--- config.mk ---
export PLATFORM = asap7
export DESIGN_NAME = neuraedge_host_bridge
export DESIGN_NICKNAME = d
export VERILOG_FILES = /design/src/rtl/neuraedge_noc_pkg.sv /design/src/rtl/noc_flit_fifo.sv /design/src/rtl/neuraedge_host_bridge.sv
export SDC_FILE = /design/constraint.sdc
export NUM_CORES = 1
export LEC_CHECK = 0
export ABC_CLOCK_PERIOD_IN_PS = 630
export BUFFER_PORTS_ARGS = -buffer_cell BUFx4_ASAP7_75t_R
export CAP_MARGIN = 20
export CELL_PAD_IN_SITES_DETAIL_PLACEMENT = 0
export CELL_PAD_IN_SITES_GLOBAL_PLACEMENT = 1
export CORE_MARGIN = 1.5
export CORE_UTILIZATION = 52
export CORNER = BC
export DETAILED_ROUTE_END_ITERATION = 7
export MAX_ROUTING_LAYER = M5
export PLACE_DENSITY = 0.88
export SLEW_MARGIN = 20
export SYNTH_ARGS = -nofsm -noshare
export SYNTH_HDL_FRONTEND = slang
export SYNTH_HIERARCHICAL = 1
export SYNTH_MINIMUM_KEEP_SIZE = 0
export SYNTH_SLANG_ARGS = --single-unit
--- constraint.sdc ---
# times in ps, capacitances in fF
create_clock -name clk -period 630 [get_ports clk]
set_clock_uncertainty 5 [all_clocks]
set_input_delay 31.5 -clock clk [delete_from_list [all_inputs] [get_ports clk]]
set_output_delay 31.5 -clock clk [all_outputs]
set_load 2 [all_outputs]
--- src/rtl/neuraedge_noc_pkg.sv ---
// Shared flit-type encoding, field offsets, bridge state enums and flit decode helpers.
// Latency: none (types and pure functions only).
// Backpressure: none.
package neuraedge_noc_pkg;

  typedef enum logic [1:0] {
    FT_BODY   = 2'b00,
    FT_HEAD   = 2'b01,
    FT_TAIL   = 2'b10,
    FT_SINGLE = 2'b11
  } flit_type_e;

  typedef enum logic {
    ING_IDLE,
    ING_LOCK
  } ing_state_e;

  typedef enum logic [1:0] {
    E_IDLE,
    E_FWD,
    E_DROP
  } egr_state_e;

  // Type field is flit[FLIT_W-1 -: 2]; channel ID starts at flit[FLIT_W-3].
  localparam int FT_LSB_OFS    = 2;
  localparam int CH_ID_MSB_OFS = 3;
  localparam int CH_ID_MAX_W   = 4;

  function automatic logic is_head(input logic [1:0] ft);
    return (ft == FT_HEAD) || (ft == FT_SINGLE);
  endfunction

  function automatic logic is_tail(input logic [1:0] ft);
    return (ft == FT_TAIL) || (ft == FT_SINGLE);
  endfunction

  // id_nib is the widest possible ID field; the real ID occupies its top id_w bits.
  function automatic logic [CH_ID_MAX_W-1:0] flit_ch_id(input logic [CH_ID_MAX_W-1:0] id_nib,
                                                        input int unsigned id_w);
    return id_nib >> (CH_ID_MAX_W - id_w);
  endfunction

endpackage

--- src/rtl/noc_flit_fifo.sv ---
// Synchronous flit FIFO with a DEPTH+1-range occupancy count.
// Latency: a pushed word is visible on dout the cycle after the push edge.
// Backpressure: full blocks push, empty blocks pop; simultaneous push/pop allowed.
module noc_flit_fifo #(
  parameter int WIDTH = 64,
  parameter int DEPTH = 4
) (
  input  logic             clk,
  input  logic             rst,
  input  logic             push,
  input  logic [WIDTH-1:0] din,
  input  logic             pop,
  output logic [WIDTH-1:0] dout,
  output logic             full,
  output logic             empty
);
  localparam int AW = $clog2(DEPTH);

  logic [WIDTH-1:0] mem [DEPTH];
  logic [AW-1:0]    wr_ptr;
  logic [AW-1:0]    rd_ptr;
  logic [AW:0]      count;
  logic             push_en;
  logic             pop_en;

  assign full    = (count == (AW+1)'(DEPTH));
  assign empty   = (count == '0);
  assign push_en = push && !full;
  assign pop_en  = pop && !empty;
  assign dout    = mem[rd_ptr];

  always_ff @(posedge clk) begin
    if (push_en) mem[wr_ptr] <= din;
  end

  always_ff @(posedge clk) begin
    if (rst) begin
      wr_ptr <= '0;
      rd_ptr <= '0;
      count  <= '0;
    end else begin
      if (push_en) wr_ptr <= wr_ptr + 1'b1;
      if (pop_en)  rd_ptr <= rd_ptr + 1'b1;
      case ({push_en, pop_en})
        2'b10:   count <= count + 1'b1;
        2'b01:   count <= count - 1'b1;
        default: ;
      endcase
    end
  end

endmodule

--- src/rtl/neuraedge_host_bridge.sv ---
// Multi-channel host<->mesh bridge: packet-atomic round-robin ingress, channel-ID demuxed egress.
// Latency: ingress 2 cycles from push into an idle empty FIFO; egress 1 cycle through the output register.
// Backpressure: ingress ready = FIFO not full; egress ready follows the destination's host_ready_in.
module neuraedge_host_bridge
  import neuraedge_noc_pkg::*;
#(
  parameter int NUM_CH     = 4,
  parameter int FLIT_W     = 64,
  parameter int FIFO_DEPTH = 4
) (
  input  logic                     clk,
  input  logic                     rst,
  input  logic [NUM_CH*FLIT_W-1:0] host_flit_in,
  input  logic [NUM_CH-1:0]        host_valid_in,
  output logic [NUM_CH-1:0]        host_ready_out,
  output logic [FLIT_W-1:0]        mesh_flit_out,
  output logic                     mesh_valid_out,
  input  logic                     mesh_ready_in,
  input  logic [FLIT_W-1:0]        mesh_flit_in,
  input  logic                     mesh_valid_in,
  output logic                     mesh_ready_out,
  output logic [FLIT_W-1:0]        host_flit_out,
  output logic [NUM_CH-1:0]        host_valid_out,
  input  logic [NUM_CH-1:0]        host_ready_in,
  input  logic                     err_clr,
  output logic [15:0]              err_cnt,
  output logic                     irq_err
);
  localparam int CH_ID_W = (NUM_CH > 2) ? $clog2(NUM_CH) : 1;

  logic [NUM_CH-1:0]  fifo_full;
  logic [NUM_CH-1:0]  fifo_empty;
  logic [NUM_CH-1:0]  fifo_push;
  logic [NUM_CH-1:0]  fifo_pop;
  logic [FLIT_W-1:0]  fifo_dout [NUM_CH];
  logic               mesh_xfer;
  ing_state_e         ing_state, ing_next;
  logic [CH_ID_W-1:0] grant, grant_next;
  logic [CH_ID_W-1:0] last_grant, last_grant_next;
  logic [CH_ID_W-1:0] rr_idx, rr_sel;
  logic               rr_vld;

  for (genvar i = 0; i < NUM_CH; i++) begin : g_ch
    assign fifo_push[i] = host_valid_in[i] && !fifo_full[i] && !rst;
    assign fifo_pop[i]  = mesh_xfer && (grant == CH_ID_W'(i));
    noc_flit_fifo #(.WIDTH(FLIT_W), .DEPTH(FIFO_DEPTH)) u_fifo (
      .clk   (clk),
      .rst   (rst),
      .push  (fifo_push[i]),
      .din   (host_flit_in[i*FLIT_W +: FLIT_W]),
      .pop   (fifo_pop[i]),
      .dout  (fifo_dout[i]),
      .full  (fifo_full[i]),
      .empty (fifo_empty[i])
    );
  end

  assign host_ready_out = rst ? '0 : ~fifo_full;
  assign mesh_valid_out = !rst && (ing_state == ING_LOCK) && !fifo_empty[grant];
  assign mesh_flit_out  = fifo_dout[grant];
  assign mesh_xfer      = mesh_valid_out && mesh_ready_in;

  always_ff @(posedge clk) begin
    if (rst) begin
      ing_state  <= ING_IDLE;
      grant      <= '0;
      last_grant <= CH_ID_W'(NUM_CH - 1);
    end else begin
      ing_state  <= ing_next;
      grant      <= grant_next;
      last_grant <= last_grant_next;
    end
  end

  always_comb begin
    ing_next        = ing_state;
    grant_next      = grant;
    last_grant_next = last_grant;
    rr_vld          = 1'b0;
    rr_sel          = '0;
    rr_idx          = '0;
    // Scan farthest-first so the nearest non-empty channel after last_grant wins.
    for (int k = NUM_CH; k >= 1; k--) begin
      rr_idx = CH_ID_W'((int'(last_grant) + k) % NUM_CH);
      if (!fifo_empty[rr_idx]) begin
        rr_vld = 1'b1;
        rr_sel = rr_idx;
      end
    end
    case (ing_state)
      ING_IDLE: begin
        if (rr_vld) begin
          grant_next = rr_sel;
          ing_next   = ING_LOCK;
        end
      end
      ING_LOCK: begin
        if (mesh_xfer && is_tail(mesh_flit_out[FLIT_W-FT_LSB_OFS +: 2])) begin
          ing_next        = ING_IDLE;
          last_grant_next = grant;
        end
      end
      default: ing_next = ING_IDLE;
    endcase
  end

  egr_state_e             e_state, e_next;
  logic [CH_ID_W-1:0]     dest;
  logic                   out_v;
  logic [FLIT_W-1:0]      out_flit;
  logic [1:0]             in_ft;
  logic [CH_ID_MAX_W-1:0] in_id;
  logic                   id_ok;
  logic                   mesh_acc;
  logic                   fwd;
  logic                   drop;
  logic                   latch_dest;

  assign in_ft          = mesh_flit_in[FLIT_W-FT_LSB_OFS +: 2];
  assign in_id          = flit_ch_id(mesh_flit_in[FLIT_W-CH_ID_MSB_OFS -: CH_ID_MAX_W], CH_ID_W);
  assign id_ok          = int'(in_id) < NUM_CH;
  assign mesh_ready_out = rst ? 1'b0 :
                          (e_state == E_DROP) ? 1'b1 : (!out_v || host_ready_in[dest]);
  assign mesh_acc       = mesh_valid_in && mesh_ready_out;
  assign host_valid_out = (out_v && !rst) ? (NUM_CH'(1) << dest) : '0;
  assign host_flit_out  = out_flit;

  always_comb begin
    e_next     = e_state;
    fwd        = 1'b0;
    drop       = 1'b0;
    latch_dest = 1'b0;
    if (mesh_acc) begin
      case (e_state)
        E_IDLE: begin
          if (is_head(in_ft) && id_ok) begin
            fwd        = 1'b1;
            latch_dest = 1'b1;
            if (!is_tail(in_ft)) e_next = E_FWD;
          end else begin
            // Bad-ID heads and orphan BODY/TAIL flits each count as one dropped packet.
            drop = 1'b1;
            if (is_head(in_ft) && !is_tail(in_ft)) e_next = E_DROP;
          end
        end
        E_FWD: begin
          fwd = 1'b1;
          if (is_tail(in_ft)) e_next = E_IDLE;
        end
        E_DROP: begin
          if (is_tail(in_ft)) e_next = E_IDLE;
        end
        default: e_next = E_IDLE;
      endcase
    end
  end

  always_ff @(posedge clk) begin
    if (rst) begin
      e_state <= E_IDLE;
      out_v   <= 1'b0;
      dest    <= '0;
    end else begin
      e_state <= e_next;
      if (fwd)                                out_v <= 1'b1;
      else if (out_v && host_ready_in[dest])  out_v <= 1'b0;
      if (latch_dest) dest <= in_id[CH_ID_W-1:0];
    end
  end

  always_ff @(posedge clk) begin
    if (fwd) out_flit <= mesh_flit_in;
  end

  always_ff @(posedge clk) begin
    if (rst) begin
      err_cnt <= '0;
      irq_err <= 1'b0;
    end else if (err_clr) begin
      err_cnt <= drop ? 16'd1 : 16'd0;
      irq_err <= drop;
    end else if (drop) begin
      if (err_cnt != 16'hFFFF) err_cnt <= err_cnt + 16'd1;
      irq_err <= 1'b1;
    end
  end

endmodule

==> metrics.md, run 1 <==
| Metric | Value |
|---|---|
| Reg2Reg Depth | 8 |
| Die area | roughly 1800 um2 |
| Area Growth Syn to Fin | 20.5% |
| First-pass GRT wire length | around 32000 um |
| Setup crit end kind | output port |
| Top post-synthesis cells by area | DFFHQNx1, AO21x1, AO21x2, NAND2x1, AND3x1 |
| Hold WS | roughly 4.9 ps |
| Most common cell after layout, fill and taps aside | BUFx2 |
| Hold path startpoint | host_flit_in[223] |
| R2R setup slack | about 230 ps |
| DR pass1 iterations | 4 |
| Worst min path class | input port to flip-flop |
| H-tree Lvls | 2 |
| Cells after Synth | 6720 |
| Syn Area/Cell | ~0.12 um2 |
| Clock slew seen by the registers of the worst setup and hold paths | 18 ps |
| YS warnings | 36 |
| Via count | 64.1k |
| Vias/cell | 7.20 |
| Final design utilization | between 60% and 70% |
| Gr ovfl total | 0 |
| Hold violation total from the final report | 0 |
| Num rows | 146 |
| Post-synthesis cell area | approximately 820 um2 |
| Slew HR | 15.3% |
| # Post-CTS Setup Buffers | 0 |
| Yosys cell types | 34 |
| TritonCTS clock tree | done |
| Die height | 42.6 um |
| Type of origin of the critical path | flip-flop |
| Fin crit share | 78.2% |
| Reg area | 336 um2 |
| Largest net degree at the start of global routing | roughly 140 |
| Outcome | finished, final reports clean |
| Initial Utilization | 52.4% |
| I/O Buffers | 487 |
| DP Worst Slack | 218 ps |
| Hold Path End | g_ch[3].u_fifo/mem[0][31] |
| Core area | 1560 um2 |
| GRT Overall Usage | 17.8% |
| # clock sinks | 1151 |
| Remaining antenna violation count | 0 |
| CTS resizes | 0 |
| Switching Fraction | 27.6% |
| TNS Setup | 0 ps |
| FF+latch count, synth | 1151 |
| Most frequent cells in the layout | BUFx2, DFFHQNx1, INVx1, AO21x1, AO21x2 |
| Synth top area share | 41.1% |
| # fillers | 7952 |
| Vias in the first global route | 57.3k |
| Net switching power | roughly 2.6 mW |
| Final GP Congestion | 0.645 |
| DP Area | 835 um2 |
| WP data arrival | between 400 and 500 ps |
| Post-route cell area | 985 um2 |
| Root Buffer Master | BUFx8 |
| Placed insts | roughly 7k |
| Internal power | 6.77 mW |
| Hold Buf Count CTS | roughly 1.4k |
| Clk pwr share | 23.4% |
| Maximum root-to-sink buffer count | 3 |
| Seq pwr share | between 40% and 50% |
| Die width | 42.6 um |
| Peak Freq | 2.03 GHz |
| Mapped Nets | 7053 |
| Unrepaired setup endpoints after global routing | false |
| Max VDD drop | 4.54 mV |
| Register area share after synthesis | between 40% and 50% |
| Pwr dens | 9490 nW/um2 |
| Drc violations | 0 |
| Comb pwr share | 32.2% |
| Wire length per cell | between 2 and 2.5 um |
| Non-filler instance count after layout | 8909 |
| Worst Max-Slew Pin Slew | 271 ps |
| Slew Limit Fails | 0 |
| Endpoints failing setup | 0 |
| IO Pins | 488 |
| Fin crit period | 493 ps |
| Diodes inserted | 0 |
| Leakage | 630 nW |
| Number of buffers created by CTS | 59 |
| Fraction of layout cells with a size suffix above 1 | a little under half |
| Multi-input gate area | 391 um2 |
| Clock Latency Late Sink | 89 ps |
| Final WL | 22000 um |
| Largest area contributor in the netlist | DFFHQNx1 |
| Worst hold path stage count | 5 |
| RR Endpoint | g_ch[2].u_fifo/mem[2][33] |
| Total power | ~9.4 mW |
| Initial drt markers | approximately 1.4k |
| Required @ worst endpoint | 594 ps |
| Final net count | around 8.8k |
| HPWL after DPL | 13500 um |
| R2R Path Start | g_ch[2].u_fifo/count[0] |
| Final WS setup | roughly 140 ps |
| CP max FO | between 60 and 70 |
| Max Cap Violations | 0 |
| Critical path type | flip-flop to output port |
## registers in the layout (all words and copies together) (netlist names), named ones only
register            cells
err_cnt                16
ing_state               1
g_ch.u_fifo/wr_ptr      8
g_ch.u_fifo/mem      1024
dest                    2
g_ch.u_fifo/rd_ptr      8
last_grant              2
grant                   2
e_state                 2
host_flit_out          64
g_ch.u_fifo/count      12
irq_err                 1
out_v                   1
## critical path, stage by stage, from the launching register on
cell      delay [ps]
DFFHQNx1          37
BUFx3             49
INVx2            109
OA211x2           72
AO21x1            17
AO21x1            16
OA21x2            20
BUFx4             21
## area by class of cell
cell class	instances	area share, %
multi-input cells	4147	39.6
flip-flops and latches	1151	34.1
repair buffers	2232	18.3
clock buffers	98	2.60
inverters	903	4.02
well taps	366	1.08
clock inverters	12	0.218
## worst max path at each step
stage | from | to | slack [ps] | cells past startpoint
floorplan | g_ch[1].u_fifo/count[0] | flip-flop | 340 | 11
global placement | rst | g_ch[2].u_fifo/mem[2][29] | 219 | 7
detailed placement | rst | g_ch[2].u_fifo/mem[2][32] | 218 | 7
CTS | flip-flop | mesh_flit_out[55] | 137 | 8
global route | flip-flop | mesh_flit_out[50] | 123 | 8
finish | flip-flop | mesh_flit_out[40] | 137 | 7
## kinds of logic (layout without fill, tap and decap cells)
group | Yosys count | in the layout | synth area share, %
xor gates and xnor gates | 12 | 12 | 0.236
and+or+nand+nor | 1956 | 1956 | 21.1
buffers and inverters | 1422 | 3245 | 11.1
AOI/OAI and AO/OA | 2179 | 2179 | 26.5
DFF | 1151 | 1151 | 41.1
## power by group through the flow
stage / clock network, mW / logic, mW / registers [mW]
floorplan: 0 / 2.18 / 4.21
global placement: 0 / 2.63 / 4.24
detailed placement: 0 / 2.64 / 4.24
CTS: 2.19 / 2.93 / 4.15
global route: 2.26 / 3.12 / 4.18
finish: 2.19 / 3.01 / 4.15
## per-layer routing
| metal | vias to the layer above | track usage (%) | wire [um] |
|---|---|---|---|
| M5 | 0 | 2.07 | 510 |
| M1 | 25400 | - | - |
| M2 | 34300 | 31.8 | 8090 |
| M4 | 385 | 4.20 | 2710 |
| M6 | 0 | - | 0 |
| M3 | 4009 | 28.2 | 10700 |
| M7 | - | - | 0 |
## Yosys cell counts
| cell type | instances |
|---|---|
| XOR2x2 | 7 |
| BUFx4f | 6 |
| AO21x2 | 632 |
| AO32x1 | 2 |
| NAND2x2 | 12 |
| DFFHQNx1 | 1151 |
| BUFx6f | 101 |
| BUFx3 | 86 |
| OA21x2 | 401 |
| INVx2 | 4 |
| NOR2x1 | 534 |
| AND3x1 | 544 |
| NAND3x2 | 1 |
| AOI22x1 | 4 |
| AOI211x1 | 4 |
| OR4x2 | 1 |
| OR5x1 | 3 |
| AOI221x1 | 1 |
| INVx1 | 899 |
| NAND2x1 | 594 |
| OAI21x1 | 16 |
| OR2x2 | 77 |
| AND4x1 | 2 |
| OA211x2 | 287 |
| AO21x1 | 802 |
| OAI22x1 | 2 |
| XNOR2x2 | 5 |
| BUFx12f | 25 |
| AND2x2 | 151 |
| OA31x2 | 1 |
| AOI21x1 | 27 |
| OR4x1 | 7 |
| OR3x1 | 30 |
| BUFx2 | 301 |
Note: power is estimated with default switching activity, not from simulation.
==> inputs of run 2 (changes only) <==
Settings changed: ABC_CLOCK_PERIOD_IN_PS 630 to 428, CORE_UTILIZATION 52 to 43, PLACE_DENSITY 0.88 to 0.78.
Clock period 630 ps to 428 ps, I/O delays scaled along.
==> run 2 against run 1 <==
Net effect: register-to-register slack worse by 140 ps; via count is 0.79% higher; core utilization decreased by 10 points; non-clock buffer count increased by 139; power up 53%; flip-flop and latch count stayed put; critical path depth is the same; first-iteration DRC count grew 3.2%; clock power increased by 74%; global-route usage is 1.8 points lower; design area grew 2.0%.
==> metrics.md, run 2 (same netlist as run 1, synthesis figures left out) <==
| Metric | Value |
|---|---|
| Clock Latency Late Sink | 82 ps (was 89 ps) |
| # clock sinks | 1151 (unchanged) |
| Area Growth Syn to Fin | 22.9% (was 20.5%) |
| Critical path cell sequence | BUFx6f -> OA211x2 -> AO21x1 -> AND2x2 -> AO21x1 -> OA21x2 -> BUFx4 (was BUFx3 -> INVx2 -> OA211x2 -> AO21x1 -> AO21x1 -> OA21x2 -> BUFx4) |
| Num rows | 161 (was 146) |
| Final WL | 23500 um (was 22000 um) |
| Diodes inserted | 0 (unchanged) |
| Most Frequent Cell on Critical Path | AO21x1 (unchanged) |
| Required @ worst endpoint | 402 ps (was 594 ps) |
| Vias/cell | 7.11 (was 7.20) |
| Fin crit period | 403 ps |
| Drc violations | 0 (unchanged) |
| I/O Buffers | 487 (unchanged) |
| CP max stage delay | 72 ps (was 109 ps) |
| Top reg by flops | g_ch.u_fifo/mem (unchanged) |
| Worst min path class | input port to flip-flop (unchanged) |
| Setup crit end kind | output port (unchanged) |
| IO Pins | 488 (unchanged) |
| CP max stage cell | DFFHQNx3 (was INVx2) |
| Worst Max-Slew Pin Slew | 237 ps (was 271 ps) |
| H-tree Lvls | 2 (unchanged) |
| Number of buffers created by CTS | 61 (was 59) |
| Max Cap Violations | 0 (unchanged) |
| Critical path type | flip-flop to output port (unchanged) |
| R2R Path Start | g_ch[1].u_fifo/count[0] (was g_ch[2].u_fifo/count[0]) |
| HPWL after DPL | 15200 um (was 13500 um) |
| GRT M4 Usage | 4.83% (was 4.20%) |
| Most frequent cells in the layout | BUFx2, DFFHQNx1, INVx1, AO21x1, AO21x2 (unchanged) |
| GRT Max-Usage Layer | M2 (unchanged) |
| Type of origin of the critical path | flip-flop (unchanged) |
| Wire length per cell | 2.58 um (was 2.47 um) |
| Remaining antenna violation count | 0 (unchanged) |
| TNS Setup | 0 ps (unchanged) |
| Unrepaired setup endpoints after global routing | false (unchanged) |
| Peak Freq | 2.48 GHz |
| Hold violation total from the final report | 0 (unchanged) |
| First-pass GRT wire length | 33300 um (was 31700 um) |
| M2 Track Usage GR | 28.7% (was 31.8%) |
| Via count | 64.6k (was 64.1k) |
| Gr ovfl total | 0 (unchanged) |
| Root Buffer Master | BUFx16f (was BUFx8) |
| Max VDD drop | 11.8 mV (was 4.54 mV) |
| Endpoints failing setup | 0 (unchanged) |
| Slew HR | 25.8% (was 15.3%) |
| GRT Overall Usage | 16.0% (was 17.8%) |
| DR pass1 iterations | 7 (was 4) |
| Leakage | 649 nW (was 630 nW) |
| Final WS setup | 25.2 ps (was 137 ps) |
| RR Endpoint | g_ch[1].u_fifo/mem[1][22] (was g_ch[2].u_fifo/mem[2][33]) |
| Die area | 2170 um2 (was 1820 um2) |
| M3 Use GR | 24.4% (was 28.2%) |
| Most common cell after layout, fill and taps aside | BUFx2 (unchanged) |
| Final GP Congestion | 0.641 (was 0.645) |
| Die height | 46.6 um (was 42.6 um) |
| Worst Setup EP | mesh_flit_out[28] (was mesh_flit_out[40]) |
| Die width | 46.6 um (was 42.6 um) |
| Vias in the first global route | 57.0k (was 57.3k) |
| Largest net degree at the start of global routing | 72 (was 139) |
| Total power | 14.3 mW (was 9.35 mW) |
| Initial drt markers | 1478 (was 1432) |
| Max reg flops | 1024 (unchanged) |
| Pwr dens | 14300 nW/um2 (was 9490 nW/um2) |
| WP data arrival | 376 ps (was 456 ps) |
| Fraction of layout cells with a size suffix above 1 | 46.9% (was 46.1%) |
| Reg2Reg Depth | 8 (unchanged) |
| Initial Utilization | 43.1% (was 52.4%) |
| Final net count | 8968 (was 8827) |
| Clock slew seen by the registers of the worst setup and hold paths | 15 ps (was 18 ps) |
| Core area | 1890 um2 (was 1560 um2) |
| Slew Limit Fails | 0 (unchanged) |
| Maximum root-to-sink buffer count | 3 (unchanged) |
| TritonCTS clock tree | done (unchanged) |
| # Post-CTS Setup Buffers | 0 (unchanged) |
| R2R setup slack | 94 ps (was 229 ps) |
| Outcome | finished, final reports clean (unchanged) |
| CP max FO | 60 (was 65) |
| Fin crit share | 94.1% |
| DP Worst Slack | 102 ps (was 218 ps) |
[run 2: cell count changes in the layout (fill, tap and decap cells not counted), moves of 4 or more]
cell,previous run,this run
BUFx3,49,85
BUFx24,6,63
BUFx6f,21,44
BUFx2,1677,1763
BUFx4f,14,10
BUFx8,5,0
BUFx16f,59,5
[run 2: worst min path at each step]
stage                                   start                   endpoint  slack, ps  cells past startpoint
global route                 mesh_flit_in[14]          host_flit_out[14]         -3                      6
CTS                         host_flit_in[248]  g_ch[3].u_fifo/mem[3][56]        -50                      2
global placement    g_ch[3].u_fifo/mem[1][40]  g_ch[3].u_fifo/mem[1][40]         32                      1
detailed placement  g_ch[3].u_fifo/mem[1][40]  g_ch[3].u_fifo/mem[1][40]         33                      1
finish                       host_flit_in[40]  g_ch[0].u_fifo/mem[0][40]          5                      7
floorplan                                 rst    g_ch[0].u_fifo/count[0]         11                      1
[run 2: cell type report]
cell class	count	area [um2]
Fill cell	9719	890
Multi-Input combinational cell	4147	391
Inverter	903	39.6
Clock buffer	95	32.6
Tap cell	403	11.8
Clock inverter	14	2.22
Sequential cell	1151	336
Timing Repair Buffer	2371	192
[run 2: power by group]
| part | switching (mW) | internal, mW |
|---|---|---|
| Sequential | 0.581 | 5.54 |
| Clock | 1.52 | 2.30 |
| Combinational | 1.67 | 2.73 |
| Total | 3.78 | 10.6 |
[run 2: what timing repair did]
action | in CTS | in global routing
gates resized for setup | 0 | 0
hold buffers | 1468 | 286
hold endpoints to repair | 1149 | 338
setup endpoints to repair | 0 | 0
[run 2: per-layer routing]
layer | vias up | share of wire, % | routed length (um)
M3 | 3721 | 47 | 11100
M5 | 0 | 2.1 | 490
M4 | 351 | 12 | 2820
M6 | 0 | 0 | 0
M7 | - | 0 | 0
M2 | 34800 | 39 | 9060
M1 | 25700 | - | -
[run 2: worst max-delay path: cells and delay by family, from the launching register on]
family	cells	cell delay [ps]
AOI/OAI and AO/OA	4	107
buffers and inverters	2	49
DFF	1	71
and+or+nand+nor	1	17
[run 2: through the flow]
stage / hold WS [ps] / std cells / util, % / instance area [um2]
global route: -2.56 / 9084 / 53.0 / 1000
CTS: -50.1 / 8798 / 51.9 / 984
floorplan: 11.1 / 6720 / - / 817
global placement: 32.3 / 7221 / 44.4 / 842
detailed placement: 32.6 / 7221 / 44.4 / 842
finish: 5.24 / 9084 / 53.0 / 1000
==> inputs of run 3 (changes only) <==
Settings changed: PLACE_DENSITY 0.78 to unset, PLACE_DENSITY_LB_ADDON set to 0.05.
==> run 3 against run 2 <==
Net effect: core utilization grew 0.091 points; register-to-register slack gained 8 ps; worst setup slack lost 19 ps; design area grew 0.17%.
==> metrics.md, run 3 (same netlist as run 1, synthesis figures left out) <==
| Metric | Value |
|---|---|
| Num rows | 161 (unchanged) |
| Wire length per cell | 2.55 um (was 2.58 um) |
| Clock Latency Late Sink | 78 ps (was 82 ps) |
| Diodes inserted | 0 (unchanged) |
| Outcome | finished, final reports clean (unchanged) |
| Total power | 14.6 mW (was 14.3 mW) |
| Area Growth Syn to Fin | 23.1% (was 22.9%) |
| Core area | 1890 um2 (unchanged) |
| Fin crit share | 98.6% (was 94.1%) |
| Worst Max-Slew Pin Slew | 217 ps (was 237 ps) |
| DP Worst Slack | 117 ps (was 102 ps) |
| Slew Limit Fails | 0 (unchanged) |
| Fin crit period | 422 ps (was 403 ps) |
| TritonCTS clock tree | done (unchanged) |
| Top reg by flops | g_ch.u_fifo/mem (unchanged) |
| Multi-input gate area | 391 um2 (unchanged) |
| Hold violation total from the final report | 0 (unchanged) |
| M2 Track Usage GR | 29.1% (was 28.7%) |
| # fillers | 10.3k (was 9719) |
| H-tree Lvls | 3 (was 2) |
| Endpoints failing setup | 0 (unchanged) |
| Worst min path class | input port to flip-flop (unchanged) |
| Maximum root-to-sink buffer count | 3 (unchanged) |
| Final net count | 8963 (was 8968) |
| Remaining antenna violation count | 0 (unchanged) |
| Max Cap Violations | 0 (unchanged) |
| Switching Fraction | 26.1% (was 26.4%) |
| Most common cell after layout, fill and taps aside | BUFx2 (unchanged) |
| Final GP Congestion | 0.629 (was 0.641) |
| Vias in the first global route | 56.9k (was 57.0k) |
| Leakage | 650 nW (was 649 nW) |
| Final design utilization | 53.1% (was 53.0%) |
| Setup crit end kind | output port (unchanged) |
| Die area | 2170 um2 (unchanged) |
| Number of buffers created by CTS | 67 (was 61) |
| First-pass GRT wire length | 32900 um (was 33300 um) |
| Unrepaired setup endpoints after global routing | false (unchanged) |
| I/O Buffers | 487 (unchanged) |
| M3 Use GR | 24.4% (about the same) |
| Vias/cell | 7.00 (was 7.11) |
| Max reg flops | 1024 (unchanged) |
| Slew HR | 32.2% (was 25.8%) |
| Die width | 46.6 um (unchanged) |
| Reg area | 336 um2 (about the same) |
| Max VDD drop | 9.39 mV (was 11.8 mV) |
| CP max FO | 65 (was 60) |
| Comb pwr share | 30.2% (was 30.7%) |
| # Post-CTS Setup Buffers | 0 (unchanged) |
| Seq pwr share | 41.9% (was 42.7%) |
| GRT M4 Usage | 3.54% (was 4.83%) |
| Post-route cell area | 1010 um2 (was 1000 um2) |
| Gr ovfl total | 0 (unchanged) |
| Initial Utilization | 43.1% (unchanged) |
| Final WL | 23100 um (was 23500 um) |
| Net switching power | 3.81 mW (was 3.78 mW) |
| CP max stage delay | 72 ps (about the same) |
| Type of origin of the critical path | flip-flop (unchanged) |
| Die height | 46.6 um (unchanged) |
| Root Buffer Master | BUFx16f (unchanged) |
| Clock slew seen by the registers of the worst setup and hold paths | 15 ps (about the same) |
| Fraction of layout cells with a size suffix above 1 | 47.0% (was 46.9%) |
| CP max stage cell | DFFHQNx3 (unchanged) |
| GRT Max-Usage Layer | M2 (unchanged) |
| WP data arrival | 396 ps (was 376 ps) |
| WL M4 | 2000 um (was 2820 um) |
| IO Pins | 488 (unchanged) |
| HPWL after DPL | 14800 um (was 15200 um) |
| DR WL M3 | 11000 um (was 11100 um) |
| Peak Freq | 2.37 GHz (was 2.48 GHz) |
| WL M2 | 9590 um (was 9060 um) |
| Clk pwr share | 27.9% (was 26.6%) |
| Via count | 63.5k (was 64.6k) |
| Critical path type | flip-flop to output port (unchanged) |
| Largest net degree at the start of global routing | 86 (was 72) |
| Required @ worst endpoint | 402 ps (about the same) |
| Internal power | 10.8 mW (was 10.6 mW) |
| Pwr dens | 14500 nW/um2 (was 14300 nW/um2) |
| Final WS setup | 6.01 ps (was 25.2 ps) |
| Critical path cell sequence | BUFx6f -> OA211x2 -> AO21x1 -> AND2x2 -> AO21x1 -> OR2x2 -> OA21x2 -> BUFx4 (was BUFx6f -> OA211x2 -> AO21x1 -> AND2x2 -> AO21x1 -> OA21x2 -> BUFx4) |
| DR pass1 iterations | 6 (was 7) |
| Initial drt markers | 1241 (was 1478) |
| # clock sinks | 1151 (unchanged) |
| GRT Overall Usage | 15.8% (was 16.0%) |
| DP Area | 841 um2 (was 842 um2) |
| Most Frequent Cell on Critical Path | AO21x1 (unchanged) |
| Drc violations | 0 (unchanged) |
| TNS Setup | 0 ps (unchanged) |
| Most frequent cells in the layout | BUFx2, DFFHQNx1, INVx1, AO21x1, AO21x2 (unchanged) |
run 3: cell types whose count changed in the layout (fill, tap and decap cells not counted), moves of 3 or more:
cell / delta
BUFx2: -6
BUFx24: +3
INVx3: -4
INVx8: +3
BUFx4f: +3
BUFx3: -3
BUFx16f: +4
run 3: through the flow:
stage,hold WS (ps),std cells
6_report,3.25,9082
5_1_grt,-0.115,9082
4_1_cts,-50.3,8803
3_5_place_dp,32.7,7216
3_3_place_gp,32.3,7216
2_1_floorplan,11.1,6720
run 3: power by group through the flow:
stage / Sequential [mW] / Combinational [mW] / Clock [mW]
floorplan: 6.19 / 3.20 / 0
global placement: 6.24 / 3.90 / 0
detailed placement: 6.24 / 3.91 / 0
CTS: 6.11 / 4.34 / 4.11
global route: 6.15 / 4.61 / 4.22
finish: 6.11 / 4.41 / 4.08
run 3: final timing paths:
path                            slack [ps]                       from                   endpoint  cells past startpoint
worst max-delay path                     6                  flip-flop          mesh_flit_out[42]                      8
worst max register to register         102    g_ch[2].u_fifo/count[0]  g_ch[2].u_fifo/mem[0][14]                      9
worst min-delay path                     3          host_flit_in[141]  g_ch[2].u_fifo/mem[0][13]                      5
worst min register to register          33  g_ch[2].u_fifo/mem[2][40]  g_ch[2].u_fifo/mem[2][40]                      1
run 3: worst max-delay path, delay by kind of cell (launching register included):
| family | cells | cell delay [ps] |
|---|---|---|
| and+or+nand+nor | 2 | 32 |
| DFF | 1 | 72 |
| buffers and inverters | 2 | 56 |
| AOI/OAI and AO/OA | 4 | 102 |
run 3: routing by layer:
metal	part of all wire, %	vias to the layer above
M2	41	34600
M1	-	25700
M7	0	-
M3	47	2876
M5	2.4	0
M6	0	0
M4	8.6	407
run 3: cell type report:
| class | count | share of cell area, % |
|---|---|---|
| tap | 403 | 1.17 |
| clock inverter | 12 | 0.177 |
| clock buffer | 106 | 3.58 |
| multi-input combinational | 4147 | 38.8 |
| inverter | 903 | 3.94 |
| timing repair buffer | 2360 | 18.9 |
| sequential | 1151 | 33.4 |
run 3: what timing repair did:
| item | 4_1_cts | 5_1_grt |
|---|---|---|
| endpoints found under the hold margin | 1140 | 345 |
| gates resized for setup | 0 | 0 |
| setup endpoints to repair | 0 | 0 |
| hold buffers | 1469 | 279 |
